<file path="src/rtl/fp_pkg.sv">
// Shared FP datapath definitions: field widths, alignment width and the
// operand record passed between the align, add/sub and normalize stages.
package fp_pkg;

  localparam int FP_EXP_WIDTH  = 8;
  localparam int FP_MANT_WIDTH = 23;
  localparam int GRS_W         = 3;
  localparam int FP_ALIGN_W    = FP_MANT_WIDTH + 1 + GRS_W;

  typedef struct packed {
    logic                    sign;
    logic [FP_EXP_WIDTH-1:0] exp;
    logic [FP_ALIGN_W-1:0]   mant;
  } align_op_t;

endpackage

</file>
<file path="src/rtl/fp_rshift_sticky.sv">
// Combinational right shifter that folds every bit shifted past position 0
// into the sticky (LSB) position of the result.
module fp_rshift_sticky #(
  parameter int W   = 27,
  parameter int SHW = 8
) (
  input  logic [W-1:0]   in_val,
  input  logic [SHW-1:0] shamt,
  output logic [W-1:0]   out_val
);

  logic [W-1:0] shifted_s;
  logic [W-1:0] mask_s;
  logic         lost_s;

  // Shift, then OR the discarded bits back into the sticky position.
  always_comb begin
    shifted_s = {W{1'b0}};
    mask_s    = {W{1'b0}};
    lost_s    = 1'b0;
    if (int'(shamt) >= W) begin
      // Everything falls off: only the sticky summary survives.
      shifted_s = {W{1'b0}};
      lost_s    = |in_val;
    end else begin
      mask_s    = ~({W{1'b1}} << shamt);
      shifted_s = in_val >> shamt;
      lost_s    = |(in_val & mask_s);
    end
    out_val = {shifted_s[W-1:1], shifted_s[0] | lost_s};
  end

endmodule

</file>
<file path="src/rtl/fp_align_stage.sv">
// FP add/sub operand alignment: stage 1 orders operands and computes the
// exponent difference, stage 2 shifts the smaller significand with GRS.
module fp_align_stage
  import fp_pkg::*;
#(
  parameter int EXP_WIDTH  = FP_EXP_WIDTH,
  parameter int MANT_WIDTH = FP_MANT_WIDTH
) (
  input  logic                    clk,
  input  logic                    rst,
  input  logic                    in_valid,
  output logic                    in_ready,
  input  logic                    op_sub,
  input  logic                    sign_a,
  input  logic                    sign_b,
  input  logic [EXP_WIDTH-1:0]    exp_a,
  input  logic [EXP_WIDTH-1:0]    exp_b,
  input  logic [MANT_WIDTH-1:0]   frac_a,
  input  logic [MANT_WIDTH-1:0]   frac_b,
  output logic                    out_valid,
  input  logic                    out_ready,
  output logic [EXP_WIDTH-1:0]    exp_out,
  output logic                    sign_big,
  output logic                    eff_sub,
  output logic                    swapped,
  output logic [MANT_WIDTH+3:0]   mant_big,
  output logic [MANT_WIDTH+3:0]   mant_small
);

  localparam int ALIGN_W = MANT_WIDTH + 1 + GRS_W;
  localparam logic [EXP_WIDTH-1:0] EXP_ZERO = {EXP_WIDTH{1'b0}};
  localparam logic [EXP_WIDTH-1:0] EXP_ONE  = {{(EXP_WIDTH-1){1'b0}}, 1'b1};

  // Stage-1 combinational compare results
  logic                  hid_a_s;
  logic                  hid_b_s;
  logic [EXP_WIDTH-1:0]  eff_exp_a_s;
  logic [EXP_WIDTH-1:0]  eff_exp_b_s;
  logic [MANT_WIDTH:0]   sig_a_s;
  logic [MANT_WIDTH:0]   sig_b_s;
  logic                  a_big_s;
  logic                  sign_b_eff_s;
  logic [EXP_WIDTH-1:0]  exp_big_s;
  logic [EXP_WIDTH-1:0]  diff_s;
  logic [ALIGN_W-1:0]    mant_big_s;
  logic [ALIGN_W-1:0]    mant_small_s;
  logic                  sign_big_s;

  // Stage-1 registers
  logic                  s1_valid_r;
  logic                  s1_sign_r;
  logic                  s1_eff_sub_r;
  logic                  s1_swapped_r;
  logic [EXP_WIDTH-1:0]  s1_exp_r;
  logic [EXP_WIDTH-1:0]  s1_diff_r;
  logic [ALIGN_W-1:0]    s1_mant_big_r;
  logic [ALIGN_W-1:0]    s1_mant_small_r;

  // Handshake and stage-2 shifter output
  logic                  s1_adv_s;
  logic                  s2_adv_s;
  logic [ALIGN_W-1:0]    shifted_s;

  assign s2_adv_s = !out_valid || out_ready;
  assign s1_adv_s = !s1_valid_r || s2_adv_s;
  assign in_ready = s1_adv_s;

  // Denormal handling, magnitude ordering and exponent difference.
  always_comb begin
    hid_a_s      = (exp_a != EXP_ZERO);
    hid_b_s      = (exp_b != EXP_ZERO);
    eff_exp_a_s  = hid_a_s ? exp_a : EXP_ONE;
    eff_exp_b_s  = hid_b_s ? exp_b : EXP_ONE;
    sig_a_s      = {hid_a_s, frac_a};
    sig_b_s      = {hid_b_s, frac_b};
    sign_b_eff_s = sign_b ^ op_sub;
    // Including the hidden bit lets a denormal lose to exp=1 at equal eff exp.
    a_big_s      = (eff_exp_a_s > eff_exp_b_s) ||
                   ((eff_exp_a_s == eff_exp_b_s) && (sig_a_s >= sig_b_s));
    if (a_big_s) begin
      exp_big_s    = eff_exp_a_s;
      diff_s       = eff_exp_a_s - eff_exp_b_s;
      mant_big_s   = {sig_a_s, {GRS_W{1'b0}}};
      mant_small_s = {sig_b_s, {GRS_W{1'b0}}};
      sign_big_s   = sign_a;
    end else begin
      exp_big_s    = eff_exp_b_s;
      diff_s       = eff_exp_b_s - eff_exp_a_s;
      mant_big_s   = {sig_b_s, {GRS_W{1'b0}}};
      mant_small_s = {sig_a_s, {GRS_W{1'b0}}};
      sign_big_s   = sign_b_eff_s;
    end
  end

  // Stage-1 register: loads on accepted input, holds while stage 2 is stalled.
  always_ff @(posedge clk) begin
    if (rst) begin
      s1_valid_r      <= 1'b0;
      s1_sign_r       <= 1'b0;
      s1_eff_sub_r    <= 1'b0;
      s1_swapped_r    <= 1'b0;
      s1_exp_r        <= EXP_ZERO;
      s1_diff_r       <= EXP_ZERO;
      s1_mant_big_r   <= {ALIGN_W{1'b0}};
      s1_mant_small_r <= {ALIGN_W{1'b0}};
    end else if (s1_adv_s) begin
      s1_valid_r <= in_valid;
      if (in_valid) begin
        s1_sign_r       <= sign_big_s;
        s1_eff_sub_r    <= sign_a ^ sign_b ^ op_sub;
        s1_swapped_r    <= !a_big_s;
        s1_exp_r        <= exp_big_s;
        s1_diff_r       <= diff_s;
        s1_mant_big_r   <= mant_big_s;
        s1_mant_small_r <= mant_small_s;
      end else begin
        s1_sign_r       <= s1_sign_r;
        s1_eff_sub_r    <= s1_eff_sub_r;
        s1_swapped_r    <= s1_swapped_r;
        s1_exp_r        <= s1_exp_r;
        s1_diff_r       <= s1_diff_r;
        s1_mant_big_r   <= s1_mant_big_r;
        s1_mant_small_r <= s1_mant_small_r;
      end
    end else begin
      s1_valid_r <= s1_valid_r;
    end
  end

  fp_rshift_sticky #(
    .W   (ALIGN_W),
    .SHW (EXP_WIDTH)
  ) u_rshift (
    .in_val  (s1_mant_small_r),
    .shamt   (s1_diff_r),
    .out_val (shifted_s)
  );

  // Stage-2 output register: outputs stay frozen while downstream stalls.
  always_ff @(posedge clk) begin
    if (rst) begin
      out_valid  <= 1'b0;
      exp_out    <= EXP_ZERO;
      sign_big   <= 1'b0;
      eff_sub    <= 1'b0;
      swapped    <= 1'b0;
      mant_big   <= {ALIGN_W{1'b0}};
      mant_small <= {ALIGN_W{1'b0}};
    end else if (s2_adv_s) begin
      out_valid <= s1_valid_r;
      if (s1_valid_r) begin
        exp_out    <= s1_exp_r;
        sign_big   <= s1_sign_r;
        eff_sub    <= s1_eff_sub_r;
        swapped    <= s1_swapped_r;
        mant_big   <= s1_mant_big_r;
        mant_small <= shifted_s;
      end else begin
        exp_out    <= exp_out;
        sign_big   <= sign_big;
        eff_sub    <= eff_sub;
        swapped    <= swapped;
        mant_big   <= mant_big;
        mant_small <= mant_small;
      end
    end else begin
      out_valid <= out_valid;
    end
  end

endmodule
</file>
<file path="config.mk">
export PLATFORM = ihp-sg13g2
export DESIGN_NAME = fp_align_stage
export DESIGN_NICKNAME = d
export VERILOG_FILES = /design/src/rtl/fp_pkg.sv /design/src/rtl/fp_rshift_sticky.sv /design/src/rtl/fp_align_stage.sv
export SDC_FILE = /design/constraint.sdc
export NUM_CORES = 1
export LEC_CHECK = 0
export BUFFER_PORTS_ARGS = -buffer_cell sg13g2_buf_4
export CAP_MARGIN = 20
export CORE_MARGIN = 20
export CORE_UTILIZATION = 25
export DETAILED_ROUTE_END_ITERATION = 8
export PLACE_DENSITY_LB_ADDON = 0.08
export SYNTH_ARGS = -nofsm -noshare
export SYNTH_HDL_FRONTEND = slang
export SYNTH_SLANG_ARGS = --single-unit
</file>
<file path="constraint.sdc">
create_clock -name clk -period 2.78 [get_ports clk]
set_clock_uncertainty 0.05 [all_clocks]
set_input_delay 0.556 -clock clk [delete_from_list [all_inputs] [get_ports clk]]
set_output_delay 0.556 -clock clk [all_outputs]
set_load 0.01 [all_outputs]
</file>
<file path="ihp-sg13g2_excerpts/config.mk">
# Some lines of ihp-sg13g2/config.mk
# A value set with ?= is a default, which the design's own settings replace.
export DONT_USE_CELLS += \
sg13g2_lgcp_1 \
sg13g2_sighold \
sg13g2_slgcp_1 \
sg13g2_dfrbp_2
export CORE_MARGIN ?= 17.5
export PLACE_DENSITY ?= 0.65
export MIN_ROUTING_LAYER    ?= Metal2
export MAX_ROUTING_LAYER    ?= Metal5
</file>
<file path="ihp-sg13g2_excerpts/tech.lef">
# Some lines of ihp-sg13g2/lef/sg13g2_tech.lef
LAYER Metal2
  TYPE ROUTING ;
  DIRECTION VERTICAL ;
  PITCH 0.48 ;
  WIDTH 0.20 ;
END Metal2
LAYER Metal3
  TYPE ROUTING ;
  DIRECTION HORIZONTAL ;
  PITCH 0.42 ;
  WIDTH 0.20 ;
END Metal3
LAYER Metal4
  TYPE ROUTING ;
  DIRECTION VERTICAL ;
  PITCH 0.48 ;
  WIDTH 0.20 ;
END Metal4
LAYER Metal5
  TYPE ROUTING ;
  DIRECTION HORIZONTAL ;
  PITCH 0.42 ;
  WIDTH 0.20 ;
END Metal5
# Some lines of ihp-sg13g2/lef/sg13g2_stdcell.lef
SITE CoreSite
  CLASS CORE ;
  SIZE 0.48 BY 3.78 ;
END CoreSite
</file>
<file path="ihp-sg13g2_excerpts/setRC.tcl">
# Some lines of ihp-sg13g2/setRC.tcl
# kohm/um and pF/um, for estimates until the routed wires are extracted.
set_layer_rc -layer Metal2 -resistance 2.53519E-03 -capacitance 1.69121E-04
set_layer_rc -layer Metal3 -resistance 1.54329E-03 -capacitance 1.82832E-04
set_layer_rc -layer Metal4 -resistance 6.31424E-04 -capacitance 1.66454E-04
set_layer_rc -layer Metal5 -resistance 6.84051E-04 -capacitance 8.57431E-05
set_wire_rc -signal -resistance 2.07259E-03 -capacitance 1.73072E-04
set_wire_rc -clock -resistance 2.48603E-03 -capacitance 1.44812E-04
</file>
<file path="ihp-sg13g2_excerpts/cells.lib">
/* An excerpt, not the whole library; the values are those that the flow read. It holds, for a
   selection of cell families, the type with the most instances after synthesis of run 1. It also
   covers part of the worst setup path after layout of run 1. Some of that path's arcs have their
   delay table, in full. The other tables are samples, cut to their first index points. Everything
   else is left out. */
/* ihp-sg13g2/lib/sg13g2_stdcell_typ_1p20V_25C.lib */
library (sg13g2_stdcell_typ_1p20V_25C) {
  delay_model : table_lookup;
  capacitive_load_unit (1,pf);
  leakage_power_unit : "1pW";
  time_unit : "1ns";
  voltage_unit : "1V";
  input_threshold_pct_fall : 50;
  input_threshold_pct_rise : 50;
  nom_temperature : 25;
  nom_voltage : 1.2;
  output_threshold_pct_fall : 50;
  output_threshold_pct_rise : 50;
  slew_lower_threshold_pct_fall : 20;
  slew_lower_threshold_pct_rise : 20;
  slew_upper_threshold_pct_fall : 80;
  slew_upper_threshold_pct_rise : 80;
  operating_conditions (sg13g2_stdcell_typ_1p20V_25C) {
    process : 1;
    temperature : 25;
    voltage : 1.2;
  }
  power_lut_template (POWER_7x7ds1) {
    variable_1 : input_transition_time;
    variable_2 : total_output_net_capacitance;
  }
  lu_table_template (TIMING_DELAY_7x7ds1) {
    variable_1 : input_net_transition;
    variable_2 : total_output_net_capacitance;
  }
  power_lut_template (passive_POWER_7x1ds1) {
    variable_1 : input_transition_time;
  }
  cell (sg13g2_buf_1) {
    area : 7.2576;
    pin (X) {
      direction : "output";
      function : "A";
      timing () {
        related_pin : "A";
        timing_sense : positive_unate;
        timing_type : combinational;
        cell_fall (TIMING_DELAY_7x7ds1) {
          index_1 ("0.0186, 0.0966, 0.174, 0.3294, 0.6408, 1.263, 2.5074");
          index_2 ("0.001, 0.0234, 0.039, 0.0648, 0.108, 0.18, 0.3");
          values ( \
            "0.0526983, 0.107891, 0.142774, 0.200168, 0.296146, 0.455843, 0.722237", \
            "0.0854813, 0.142136, 0.177085, 0.234525, 0.330515, 0.491617, 0.756459", \
            "0.105421, 0.163464, 0.198522, 0.256115, 0.352066, 0.511884, 0.778005", \
            "0.132725, 0.194589, 0.229552, 0.287209, 0.383192, 0.54323, 0.809102", \
            "0.16867, 0.237272, 0.27227, 0.32979, 0.425438, 0.585066, 0.851331", \
            "0.212305, 0.292907, 0.329177, 0.387075, 0.482603, 0.641712, 0.908017", \
            "0.262584, 0.362418, 0.402889, 0.463657, 0.559591, 0.719389, 0.985341" \
          );
        }
      }
    }
    pin (A) {
      direction : "input";
      capacitance : 0.00226339;
    }
  }
  cell (sg13g2_dfrbpq_1) {
    area : 48.9888;
    cell_leakage_power : 510.516;
    pin (Q) {
      direction : "output";
      function : "IQ";
    }
    pin (CLK) {
      direction : "input";
      capacitance : 0.00276968;
      internal_power () {
        rise_power (passive_POWER_7x1ds1) {
          index_1 ("0.0186, 0.0966, 0.174");
          values ( \
            "0.0110468, 0.0106605, 0.0106869" \
          );
        }
      }
    }
    pin (D) {
      direction : "input";
      capacitance : 0.00141962;
    }
    pin (RESET_B) {
      direction : "input";
      capacitance : 0.00508666;
    }
    ff (IQ,IQN) {
      clear : "RESET_B'";
      clocked_on : "CLK";
      next_state : "D";
    }
  }
  cell (sg13g2_mux2_1) {
    area : 18.144;
    cell_leakage_power : 246.339;
    pin (X) {
      direction : "output";
      function : "(!S*A0)+(S*A1)";
      internal_power () {
        related_pin : "S";
        rise_power (POWER_7x7ds1) {
          index_1 ("0.0186, 0.0966");
          index_2 ("0.001, 0.0234");
          values ( \
            "0.00907677, 0.00945737", \
            "0.00898543, 0.00934673" \
          );
        }
      }
    }
    pin (A0) {
      direction : "input";
      capacitance : 0.00278055;
    }
    pin (A1) {
      direction : "input";
      capacitance : 0.00288461;
    }
    pin (S) {
      direction : "input";
      capacitance : 0.00505031;
    }
  }
  cell (sg13g2_nand2_1) {
    area : 7.2576;
    cell_leakage_power : 81.2456;
    pin (Y) {
      direction : "output";
      function : "!(A*B)";
    }
    pin (A) {
      direction : "input";
      capacitance : 0.00288593;
    }
    pin (B) {
      direction : "input";
      capacitance : 0.00297812;
    }
  }
  cell (sg13g2_nor2_1) {
    area : 7.2576;
    cell_leakage_power : 82.9235;
    pin (Y) {
      direction : "output";
      function : "!(A+B)";
      timing () {
        related_pin : "B";
        timing_sense : negative_unate;
        timing_type : combinational;
        cell_fall (TIMING_DELAY_7x7ds1) {
          index_1 ("0.0186, 0.0966, 0.174, 0.3294, 0.6408, 1.263, 2.5074");
          index_2 ("0.001, 0.0234, 0.039, 0.0648, 0.108, 0.18, 0.3");
          values ( \
            "0.0219387, 0.0737406, 0.108211, 0.165142, 0.260506, 0.419373, 0.68405", \
            "0.0431965, 0.119781, 0.157191, 0.215366, 0.310773, 0.469518, 0.734276", \
            "0.0545436, 0.154157, 0.198188, 0.261703, 0.359724, 0.518755, 0.783124", \
            "0.0688692, 0.205559, 0.262306, 0.339533, 0.449556, 0.615191, 0.880689", \
            "0.0873237, 0.280785, 0.358076, 0.459941, 0.597672, 0.790102, 1.0737", \
            "0.10902, 0.384406, 0.495475, 0.63532, 0.822689, 1.06863, 1.40788", \
            "0.131103, 0.515321, 0.67762, 0.882984, 1.14255, 1.48329, 1.92656" \
          );
        }
      }
    }
    pin (A) {
      direction : "input";
      capacitance : 0.00304068;
    }
    pin (B) {
      direction : "input";
      capacitance : 0.00291906;
    }
  }
}
</file>
=== Use of the excerpt's cells after synthesis of run 1 ===
{| class="wikitable"
|+ Instances and area
! cell type !! count !! area (um2)
|-
| nor2_1 || 169 || 1,226.5
|-
| dfrbpq_1 || 131 || 6,417.5
|-
| nand2_1 || 125 || 907.2
|-
| mux2_1 || 103 || 1,868.8
|-
| buf_1 || 80 || 580.6
|-
| types not in the excerpt (33) || 477 || 4,824.9
|-
| total || 1,085 || 15,825.6
|}

=== Worst setup path after layout of run 1, arc by arc ===
Extracted parasitics: loads include the wires, and delays are computed at the effective capacitance, not at the whole load.

* Kind: input-to-reg
* Arrival at the input port: 0.5560 ns

{| class="wikitable"
|+ Arc by arc
! cell type !! pins !! edges !! wire delay to the input (ns) !! input slew (ns) !! load (pF) !! cell delay (ns)
|-
| buf_4 || A to X || fall to fall || 0.0001 || 0.0001 || 0.0403 || 0.0804
|-
| nor4_2 || B to Y || fall to rise || 0.0006 || 0.0438 || 0.0111 || 0.1751
|-
| a21o_2 || A1 to X || rise to rise || 0.0001 || 0.1498 || 0.0281 || 0.1892
|-
| a21oi_2 || A1 to Y || rise to fall || 0.0004 || 0.0738 || 0.0113 || 0.0798
|-
| a221oi_1 || A2 to Y || fall to rise || 0.0000 || 0.0595 || 0.0149 || 0.2585
|-
| o21ai_1 || A1 to Y || rise to fall || 0.0002 || 0.2436 || 0.0083 || 0.1412
|-
| a221oi_1 || B1 to Y || fall to rise || 0.0001 || 0.0898 || 0.0104 || 0.2050
|-
| nor2_2 || B to Y || rise to fall || 0.0001 || 0.1911 || 0.0127 || 0.0848
|-
| buf_8 || A to X || fall to fall || 0.0001 || 0.0582 || 0.0506 || 0.0986
|-
| buf_1 || A to X || fall to fall || 0.0022 || 0.0346 || 0.0453 || 0.1636
|-
| mux2_1 || S to X || fall to rise || 0.0002 || 0.1448 || 0.0060 || 0.1771
|-
| nor2_1 || B to Y || rise to fall || 0.0001 || 0.0422 || 0.0080 || 0.0469
|-
| nor3_1 || C to Y || fall to rise || 0.0001 || 0.0555 || 0.0026 || 0.0815
|}

* Arrival: 2.3420 ns
* Required time: 2.9682 ns
* Setup slack: 0.6262 ns

==> impl_metrics.tcl, run 1 <==
set metrics [dict create \
    status "finished, violations left" \
    violations "fanout limit" \
    cp.required_ns 2.97 \
    critPathArrivalTime_ns 2.34 \
    whs_path_depth 2 \
    grt_start_max_net_pins 17 \
    drc 0 \
    rsz0062_at_grt "false" \
    dp_hpwl_um 34200 \
    htree_levels 5 \
    cts-buffers-inserted 49 \
    placedCellCount 1360 \
    r2r-start "s1_diff_r[4]" \
    cts_setup_buffers 0 \
    drt_pre_antenna_iters 4 \
    crit_path_end_kind "flop" \
    synth_flop_cell "dfrbpq_1" \
    detail_route.wl_per_cell_um 29.9 \
    syn-cell-area_um2 15800 \
    cts_resized 0 \
    critical_path_class "input pin to flop" \
    path_clk_slew_ns 0.02 \
    nNetsFinal 1480 \
    final_antenna_net_count 0 \
    syn_avg_cell_area_um2 14.6 \
    finalNonFillerCells 1412 \
    clock-sinks 131 \
    regToRegEndpoint "mant_small[0]" \
    peakVddDrop_mv 8.46 \
    slew_headroom 0.834 \
    ys_ff_latch 131 \
    num_tap_cells 0 \
    num_rows 65 \
    powerDensity_nw_per_um2 305 \
    final-setup-viol-count 0 \
    place_congestion 0.530 \
    grt_pass1_wl_um 63500 \
    clock_latency_ns 0.38 \
    yosys-top-cells-area "dfrbpq_1, mux2_1, nor2_1" \
    vias 8145 \
    drt_iter0_markers 280 \
    ioPinCount 136 \
    start_kind "input pin" \
    cts_tree "done" \
    rr_worst_depth 10 \
    period_share 0.775 \
    area_growth_pct 27.5 \
    clockRootBuffer "buf_8" \
    synth_cells 1085 \
    crit_fanout 8 \
    finalMaxSlewViolations 0 \
    io_buffers 132 \
    grt_overflow 0 \
    drt-vias-per-instance 5.77 \
    hold_violations 0 \
    period_needed_ns 2.15 \
    place_area_um2 18700 \
    rrSetupSlack_ns 0.85 \
    track_usage 0.0659 \
    grt_pass1_vias 8821 \
    synth_cell_type_count 38 \
    ys.warnings.count 1 \
    drv_cap 0 \
    antenna_cells 0 \
    cts_buffer_depth 3 \
    mostFrequentLayoutCell "nor2_1" \
    tns_ns 0 \
    die_x_um 292 \
    initial_utilization 0.257 \
    core_um2 61700 \
    postCtsHoldBufs 0 \
    leakage_nw 2690 \
    tightest_slew_ns 0.415 \
    drv_fanout 1 \
    min_to "s1_eff_sub_r" \
    drive_gt1_frac 0.141 \
    synth_top_area_cell "dfrbpq_1" \
    antenna_found_initial 0 \
    ys_seq_area_frac 0.406 \
    layout_common_cells "nor2_1, buf_4, dfrbpq_1, tiehi, nand2_1" \
    stdcell_area_um2 20200 \
    die_area_um2 85000 \
    totalWireLength_um 42200 \
    die_y_um 292 \
    synth_top_area_frac 0.406 \
    min_path_type "flop to flop" \
    min_from "s1_eff_sub_r" \
    max_freq_mhz 464 \
]
==> sequential cells by signal (all words and copies together) (netlist names) <==
register         flops
s1_valid_r           1
mant_small          27
eff_sub              1
mant_big            24
exp_out              8
s1_mant_small_r     24
sign_big             1
s1_mant_big_r       24
s1_sign_r            1
s1_swapped_r         1
s1_eff_sub_r         1
s1_diff_r            8
out_valid            1
swapped              1
s1_exp_r             8
==> cell usage after synthesis, types with 10 or more instances <==
library cell and number:
nor2_1 169, dfrbpq_1 131, nand2_1 125, mux2_1 103, a21oi_1 89, buf_1 80
nor3_1 76, o21ai_1 55, a22oi_1 37, inv_1 34, nand3_1 26, nand2b_1 25
nor2b_1 14, a221oi_1 13, and2_1 12, nor4_1 10
==> power by group <==
part | internal (mW) | switching [mW]
registers | 2.69 | 0.0644
clock network | 1.71 | 0.739
logic | 0.417 | 0.518
total | 4.82 | 1.32
==> through the flow <==
step	worst slack (ns)	power (mW)	hold slack (ns)	utilization
after global placement	0.220	3.73	0.232	0.303
after CTS	0.610	6.21	0.245	0.327
after global routing	0.475	6.42	0.252	0.327
after detailed placement	0.218	3.72	0.238	0.303
final	0.626	6.15	0.242	0.327
after floorplan	0.446	3.39	0.223	-
==> worst max-delay path, stage by stage <==
cell      delay (ns)
buf_4           0.08
nor4_2          0.18
a21o_2          0.19
a21oi_2         0.08
a221oi_1        0.26
o21ai_1         0.14
a221oi_1        0.20
nor2_2          0.08
buf_8           0.10
buf_1           0.16
mux2_1          0.18
nor2_1          0.05
nor3_1          0.08
==> metal layers <==
layer	wire [µm]	share of wire	track usage
Metal5	0	0	0
Metal4	583	0.014	0
Metal3	20100	0.48	0.115
Metal2	21500	0.51	0.152
==> logic make-up (layout without fill, tap and decap cells) <==
kind of cell	count (synthesis)	in the layout	synth area share
compound gates	202	202	0.127
xor+xnor	15	15	0.0138
buf+inv	130	325	0.0662
flops	131	131	0.406
mux	105	105	0.123
other cells	2	134	0.000917
simple gates	500	500	0.264
==> worst max path at each step <==
stage	end	start	cells after the start
2_1_floorplan	s1_diff_r[5]	exp_b[7]	15
3_5_place_dp	s1_mant_small_r[9]	exp_b[7]	13
4_1_cts	s1_mant_small_r[9]	exp_b[7]	13
5_1_grt	s1_mant_small_r[9]	exp_b[6]	13
3_3_place_gp	s1_mant_small_r[9]	exp_b[7]	13
6_report	s1_mant_small_r[15]	exp_b[6]	13
==> final cells by class <==
| cell class | count | area, µm² |
|---|---|---|
| tie | 134 | 973 |
| clock buffer | 49 | 1500 |
| fill | 4159 | 41500 |
| sequential | 131 | 6420 |
| multi-input combinational | 822 | 8350 |
| inverter | 34 | 185 |
| clock inverter | 3 | 16.3 |
| timing repair buffer | 239 | 2740 |
(Power assumes the default switching activity.)
==> run 2, diff against run 1 <==
Clock period 2.78 ns to 2 ns, I/O delays scaled along.
==> impl_metrics.tcl, run 2 (synthesis results as in run 1) <==
set metrics [dict create \
    place_congestion 0.531 \
    antenna_found_initial 0 \
    cts_buffer_depth 3 \
    num_tap_cells 0 \
    peakVddDrop_mv 5.05 \
    wl_metal2_um 22000 \
    die_x_um 292 \
    top_register "mant_small" \
    multi_input_area_um2 8360 \
    detail_route.wl_per_cell_um 28.2 \
    drv_cap 0 \
    rsz0062_at_grt "true" \
    grt_pass1_vias 9240 \
    clock_latency_ns 0.37 \
    wl_metal3_um 21100 \
    drive_gt1_frac 0.151 \
    grt_pass1_wl_um 65100 \
    wl_metal4_um 270 \
    final_antenna_net_count 0 \
    crit_path_end_kind "flop" \
    cp.required_ns 2.19 \
    period_share 0.947 \
    core_um2 61700 \
    cts-buffers-inserted 49 \
    clockRootBuffer "buf_8" \
    path_clk_slew_ns 0.03 \
    nNetsFinal 1609 \
    period_needed_ns 1.89 \
    drt_iter0_markers 363 \
    nFillCells 4160 \
    layout_common_cells "buf_1, nor2_1, buf_4" \
    io_buffers 132 \
    pre_cts_slack_ns -0.279 \
    max_freq_mhz 528 \
    cts_tree "done" \
    grt_overflow 0 \
    slew_headroom 0.858 \
    min_from "in_valid" \
    area_growth_pct 35.1 \
    antenna_cells 0 \
    die_y_um 292 \
    die_area_um2 85000 \
    dp_hpwl_um 36100 \
    hold_violations 0 \
    drv_fanout 1 \
    start_kind "input pin" \
    crit_fanout 6 \
    finalMaxSlewViolations 0 \
    initial_utilization 0.257 \
    final-setup-viol-count 0 \
    critPathArrivalTime_ns 2.08 \
    clock-sinks 131 \
    track_usage 0.0673 \
    largest_register_ffs 27 \
    startpoint "exp_b[1]" \
    drc 0 \
    drt-vias-per-instance 5.52 \
    violations "fanout limit" \
    htree_levels 5 \
    min_path_type "input pin to flop" \
    critical_path_class "input pin to flop" \
    register_area_um2 6420 \
    mostFrequentLayoutCell "buf_1" \
    ioPinCount 136 \
    r2r-start "s1_diff_r[0]" \
    drt_pre_antenna_iters 4 \
    setup_ws_ns 0.106 \
    status "finished, violations left" \
    fin_util 0.347 \
    totalWireLength_um 43400 \
    vias 8512 \
    leakage_nw 2620 \
    grt_start_max_net_pins 17 \
    tightest_slew_ns 0.357 \
    powerDensity_nw_per_um2 405 \
    num_rows 65 \
]
run 2: changes by cell type in the layout (fill, tap and decap cells not counted):
cell      delta
buf_2       +17
buf_4        +7
nor2_2       +1
buf_8        +6
nor2_1       -1
buf_16       +2
nand2b_2     +1
buf_1       +97
nand2b_1     -1
run 2: critical path, cell delays in order:
cell	delay [ns]
buf_4	0.07
buf_4	0.09
nor3_2	0.04
a21o_2	0.14
buf_1	0.11
nor4_1	0.19
nor4_1	0.10
or4_1	0.23
a21oi_2	0.09
buf_1	0.16
or4_1	0.15
a21o_1	0.11
nand3_1	0.10
a21oi_1	0.11
run 2: area by class of cell:
class | count | share of cell area
tie cells | 134 | 0.0455
multi-input cells | 822 | 0.391
clock buffers | 49 | 0.0703
inverters | 34 | 0.00866
flip-flops and latches | 131 | 0.300
clock inverters | 3 | 0.000764
repair buffers | 368 | 0.184
run 2: what timing repair did:
item	CTS	global route
gates resized for setup	0	2
endpoints found under the setup margin	0	11
hold buffers	0	0
setup buffers	0	3
run 2: path summary, 6_finish.rpt:
kind / cells past startpoint / slack, ns / endpoint
setup / recovery: 14 / 0.11 / s1_diff_r[6]
hold / removal: 3 / 0.16 / s1_valid_r
setup reg to reg: 10 / 0.29 / mant_small[5]
hold reg to reg: 2 / 0.24 / eff_sub
run 2: routing by layer:
layer / vias up / share of wire / track usage
Metal1: 4624 / - / -
Metal2: 3805 / 0.51 / 0.151
Metal3: 83 / 0.49 / 0.120
Metal4: 0 / 0.0062 / 0
Metal5: - / 0 / 0
run 2: metrics by stage:
step                      power, mW  instance area (µm²)  cells  setup TNS (ns)  hold WS (ns)
after detailed placement       5.29                19800   1486          -13.74         0.236
after global placement         5.30                19800   1486          -11.80         0.233
final                          8.66                21400   1541               0         0.159
after CTS                      8.74                21400   1538               0         0.118
after floorplan                4.73                16800   1217           -4.97         0.223
after global routing           9.03                21400   1541        -0.00674         0.131
run 2: power breakdown:
part	total [mW]	switching [mW]	internal, mW
sequential	3.84	0.0937	3.75
combinational	1.42	0.747	0.670
clock	3.40	1.03	2.37
==> run 3, diff against run 2 <==
Settings changed: CTS_BUF_LIST set to sg13g2_buf_16.
==> impl_metrics.tcl, run 3 (synthesis results as in run 1) <==
set metrics [dict create \
    grt_use_metal3 0.120 \
    cts-buffers-inserted 49 \
    tightest_slew_ns 0.355 \
    htree_levels 5 \
    path_cells "buf_16 > buf_2 > nand2b_2 > nand4_1 > nand4_1 > a221oi_1 > o21ai_1 > a221oi_1 > nor2_2 > buf_8 > buf_16 > buf_8 > mux2_1 > nor2_2 > nor3_2" \
    die_area_um2 85000 \
    largest_register_ffs 27 \
    gr-usage-metal4 0.000303 \
    area_growth_pct 41.1 \
    antenna_cells 0 \
    fin_total_pwr_mw 10.0 \
    period_share 0.956 \
    drc 0 \
    track_usage 0.0671 \
    nFillCells 4074 \
    place_congestion 0.531 \
    start_kind "input pin" \
    finalNonFillerCells 1547 \
    fin_util 0.362 \
    leakage_nw 2590 \
    min_from "s1_exp_r[2]" \
    antenna_found_initial 0 \
    crit_family "simple AND/OR/NAND/NOR gates" \
    nNetsFinal 1615 \
    power.share.switching 0.205 \
    crit_fanout 8 \
    placedCellCount 1486 \
    clock-sinks 131 \
    postCtsHoldBufs 0 \
    critPathArrivalTime_ns 2.02 \
    critical_path_class "input pin to flop" \
    drv_fanout 1 \
    comb_power_share 0.143 \
    path_clk_slew_ns 0.02 \
    layout_common_cells "buf_1, nor2_1, buf_4" \
    intPower_mw 7.99 \
    die_x_um 292 \
    multi_input_area_um2 8460 \
    max_freq_mhz 523 \
    period_needed_ns 1.91 \
    path_buf_inv 5 \
    drive_gt1_frac 0.164 \
    initial_utilization 0.257 \
    register_area_um2 6420 \
    die_y_um 292 \
    crit_path_end_kind "flop" \
    grt_pass1_wl_um 65000 \
    clockRootBuffer "buf_16" \
    grt_start_max_net_pins 17 \
    drt_iter0_markers 333 \
    slowest_delay_ns 0.21 \
    use_metal2 0.150 \
    grt_pass1_vias 9249 \
    num_tap_cells 0 \
    powerDensity_nw_per_um2 450 \
    hold_violations 0 \
    drv_cap 0 \
    mostFrequentLayoutCell "buf_1" \
    cts_tree "done" \
    core_um2 61700 \
    cts_buffer_depth 3 \
    clock_latency_ns 0.29 \
    io_buffers 132 \
    r2r-start "s1_diff_r[0]" \
    cp.required_ns 2.11 \
    p_switching_mw 2.06 \
    totalWireLength_um 43500 \
    finalMaxSlewViolations 0 \
    top_register "mant_small" \
    rsz0062_at_grt "true" \
    detail_route.wl_per_cell_um 28.1 \
    slew_headroom 0.859 \
    power_frac_clock 0.474 \
    seq_power_share 0.382 \
    critPathSlowestCell "a221oi_1" \
    startpoint "exp_a[3]" \
    drt-vias-per-instance 5.48 \
    min_path_type "flop to flop" \
    dp_hpwl_um 36100 \
    drt_pre_antenna_iters 4 \
    vias 8470 \
    ioPinCount 136 \
    status "finished, violations left" \
    violations "fanout limit" \
    final_antenna_net_count 0 \
    peakVddDrop_mv 10.7 \
    grt_overflow 0 \
    final-setup-viol-count 0 \
    gr-max-usage-layer "Metal2" \
    num_rows 65 \
]
==> run 3: path summary, 6_finish.rpt <==
| kind | end | slack (ns) | cells after the start |
|---|---|---|---|
| max | s1_mant_small_r[9] | 0.09 | 15 |
| min | exp_out[2] | 0.24 | 2 |
| max reg2reg | mant_small[5] | 0.30 | 10 |
| min reg2reg | exp_out[2] | 0.24 | 2 |
==> run 3: layer usage <==
layer / wire [µm] / vias to the layer above
Metal4: 456 / 0
Metal3: 21100 / 77
Metal2: 21900 / 3756
Metal5: 0 / -
Metal1: - / 4637
==> run 3: cell type report <==
class / instances / share of cell area
multi-input combinational: 822 / 0.379
sequential: 131 / 0.287
timing repair buffer: 374 / 0.182
clock buffer: 49 / 0.0995
tie: 134 / 0.0436
inverter: 34 / 0.00829
clock inverter: 3 / 0.000731
==> run 3: worst reg2reg max path, stage delays in order (launching register included) <==
cell and delay [ns]:
dfrbpq_1 0.28, buf_1 0.20, nand2_1 0.08, o21ai_1 0.07, and2_1 0.13, a21oi_1 0.07
o21ai_1 0.22, a22oi_1 0.13, o21ai_1 0.19, a22oi_1 0.10, nor2_1 0.06
==> run 3: power by group through the flow <==
stage	Combinational (mW)	Clock (mW)	Sequential (mW)
floorplan	0.900	0	3.83
global placement	1.43	0	3.87
detailed placement	1.42	0	3.87
CTS	1.43	4.84	3.85
global route	1.59	4.96	3.86
finish	1.44	4.76	3.84
==> run 3: stage by stage <==
step	cell area [µm²]	hold slack (ns)	worst slack (ns)	setup TNS, ns
after floorplan	16800	0.223	-0.144	-4.97
after global placement	19800	0.233	-0.257	-11.80
after detailed placement	19800	0.236	-0.279	-13.74
after CTS	22100	0.191	0.0192	0
after global routing	22300	0.208	-0.00562	-0.00562
final	22300	0.239	0.0884	0
==> run 3: repair_timing <==
action	in CTS	in global routing
setup buffers	0	9
resized for setup	0	29
endpoints found under the setup margin	0	55
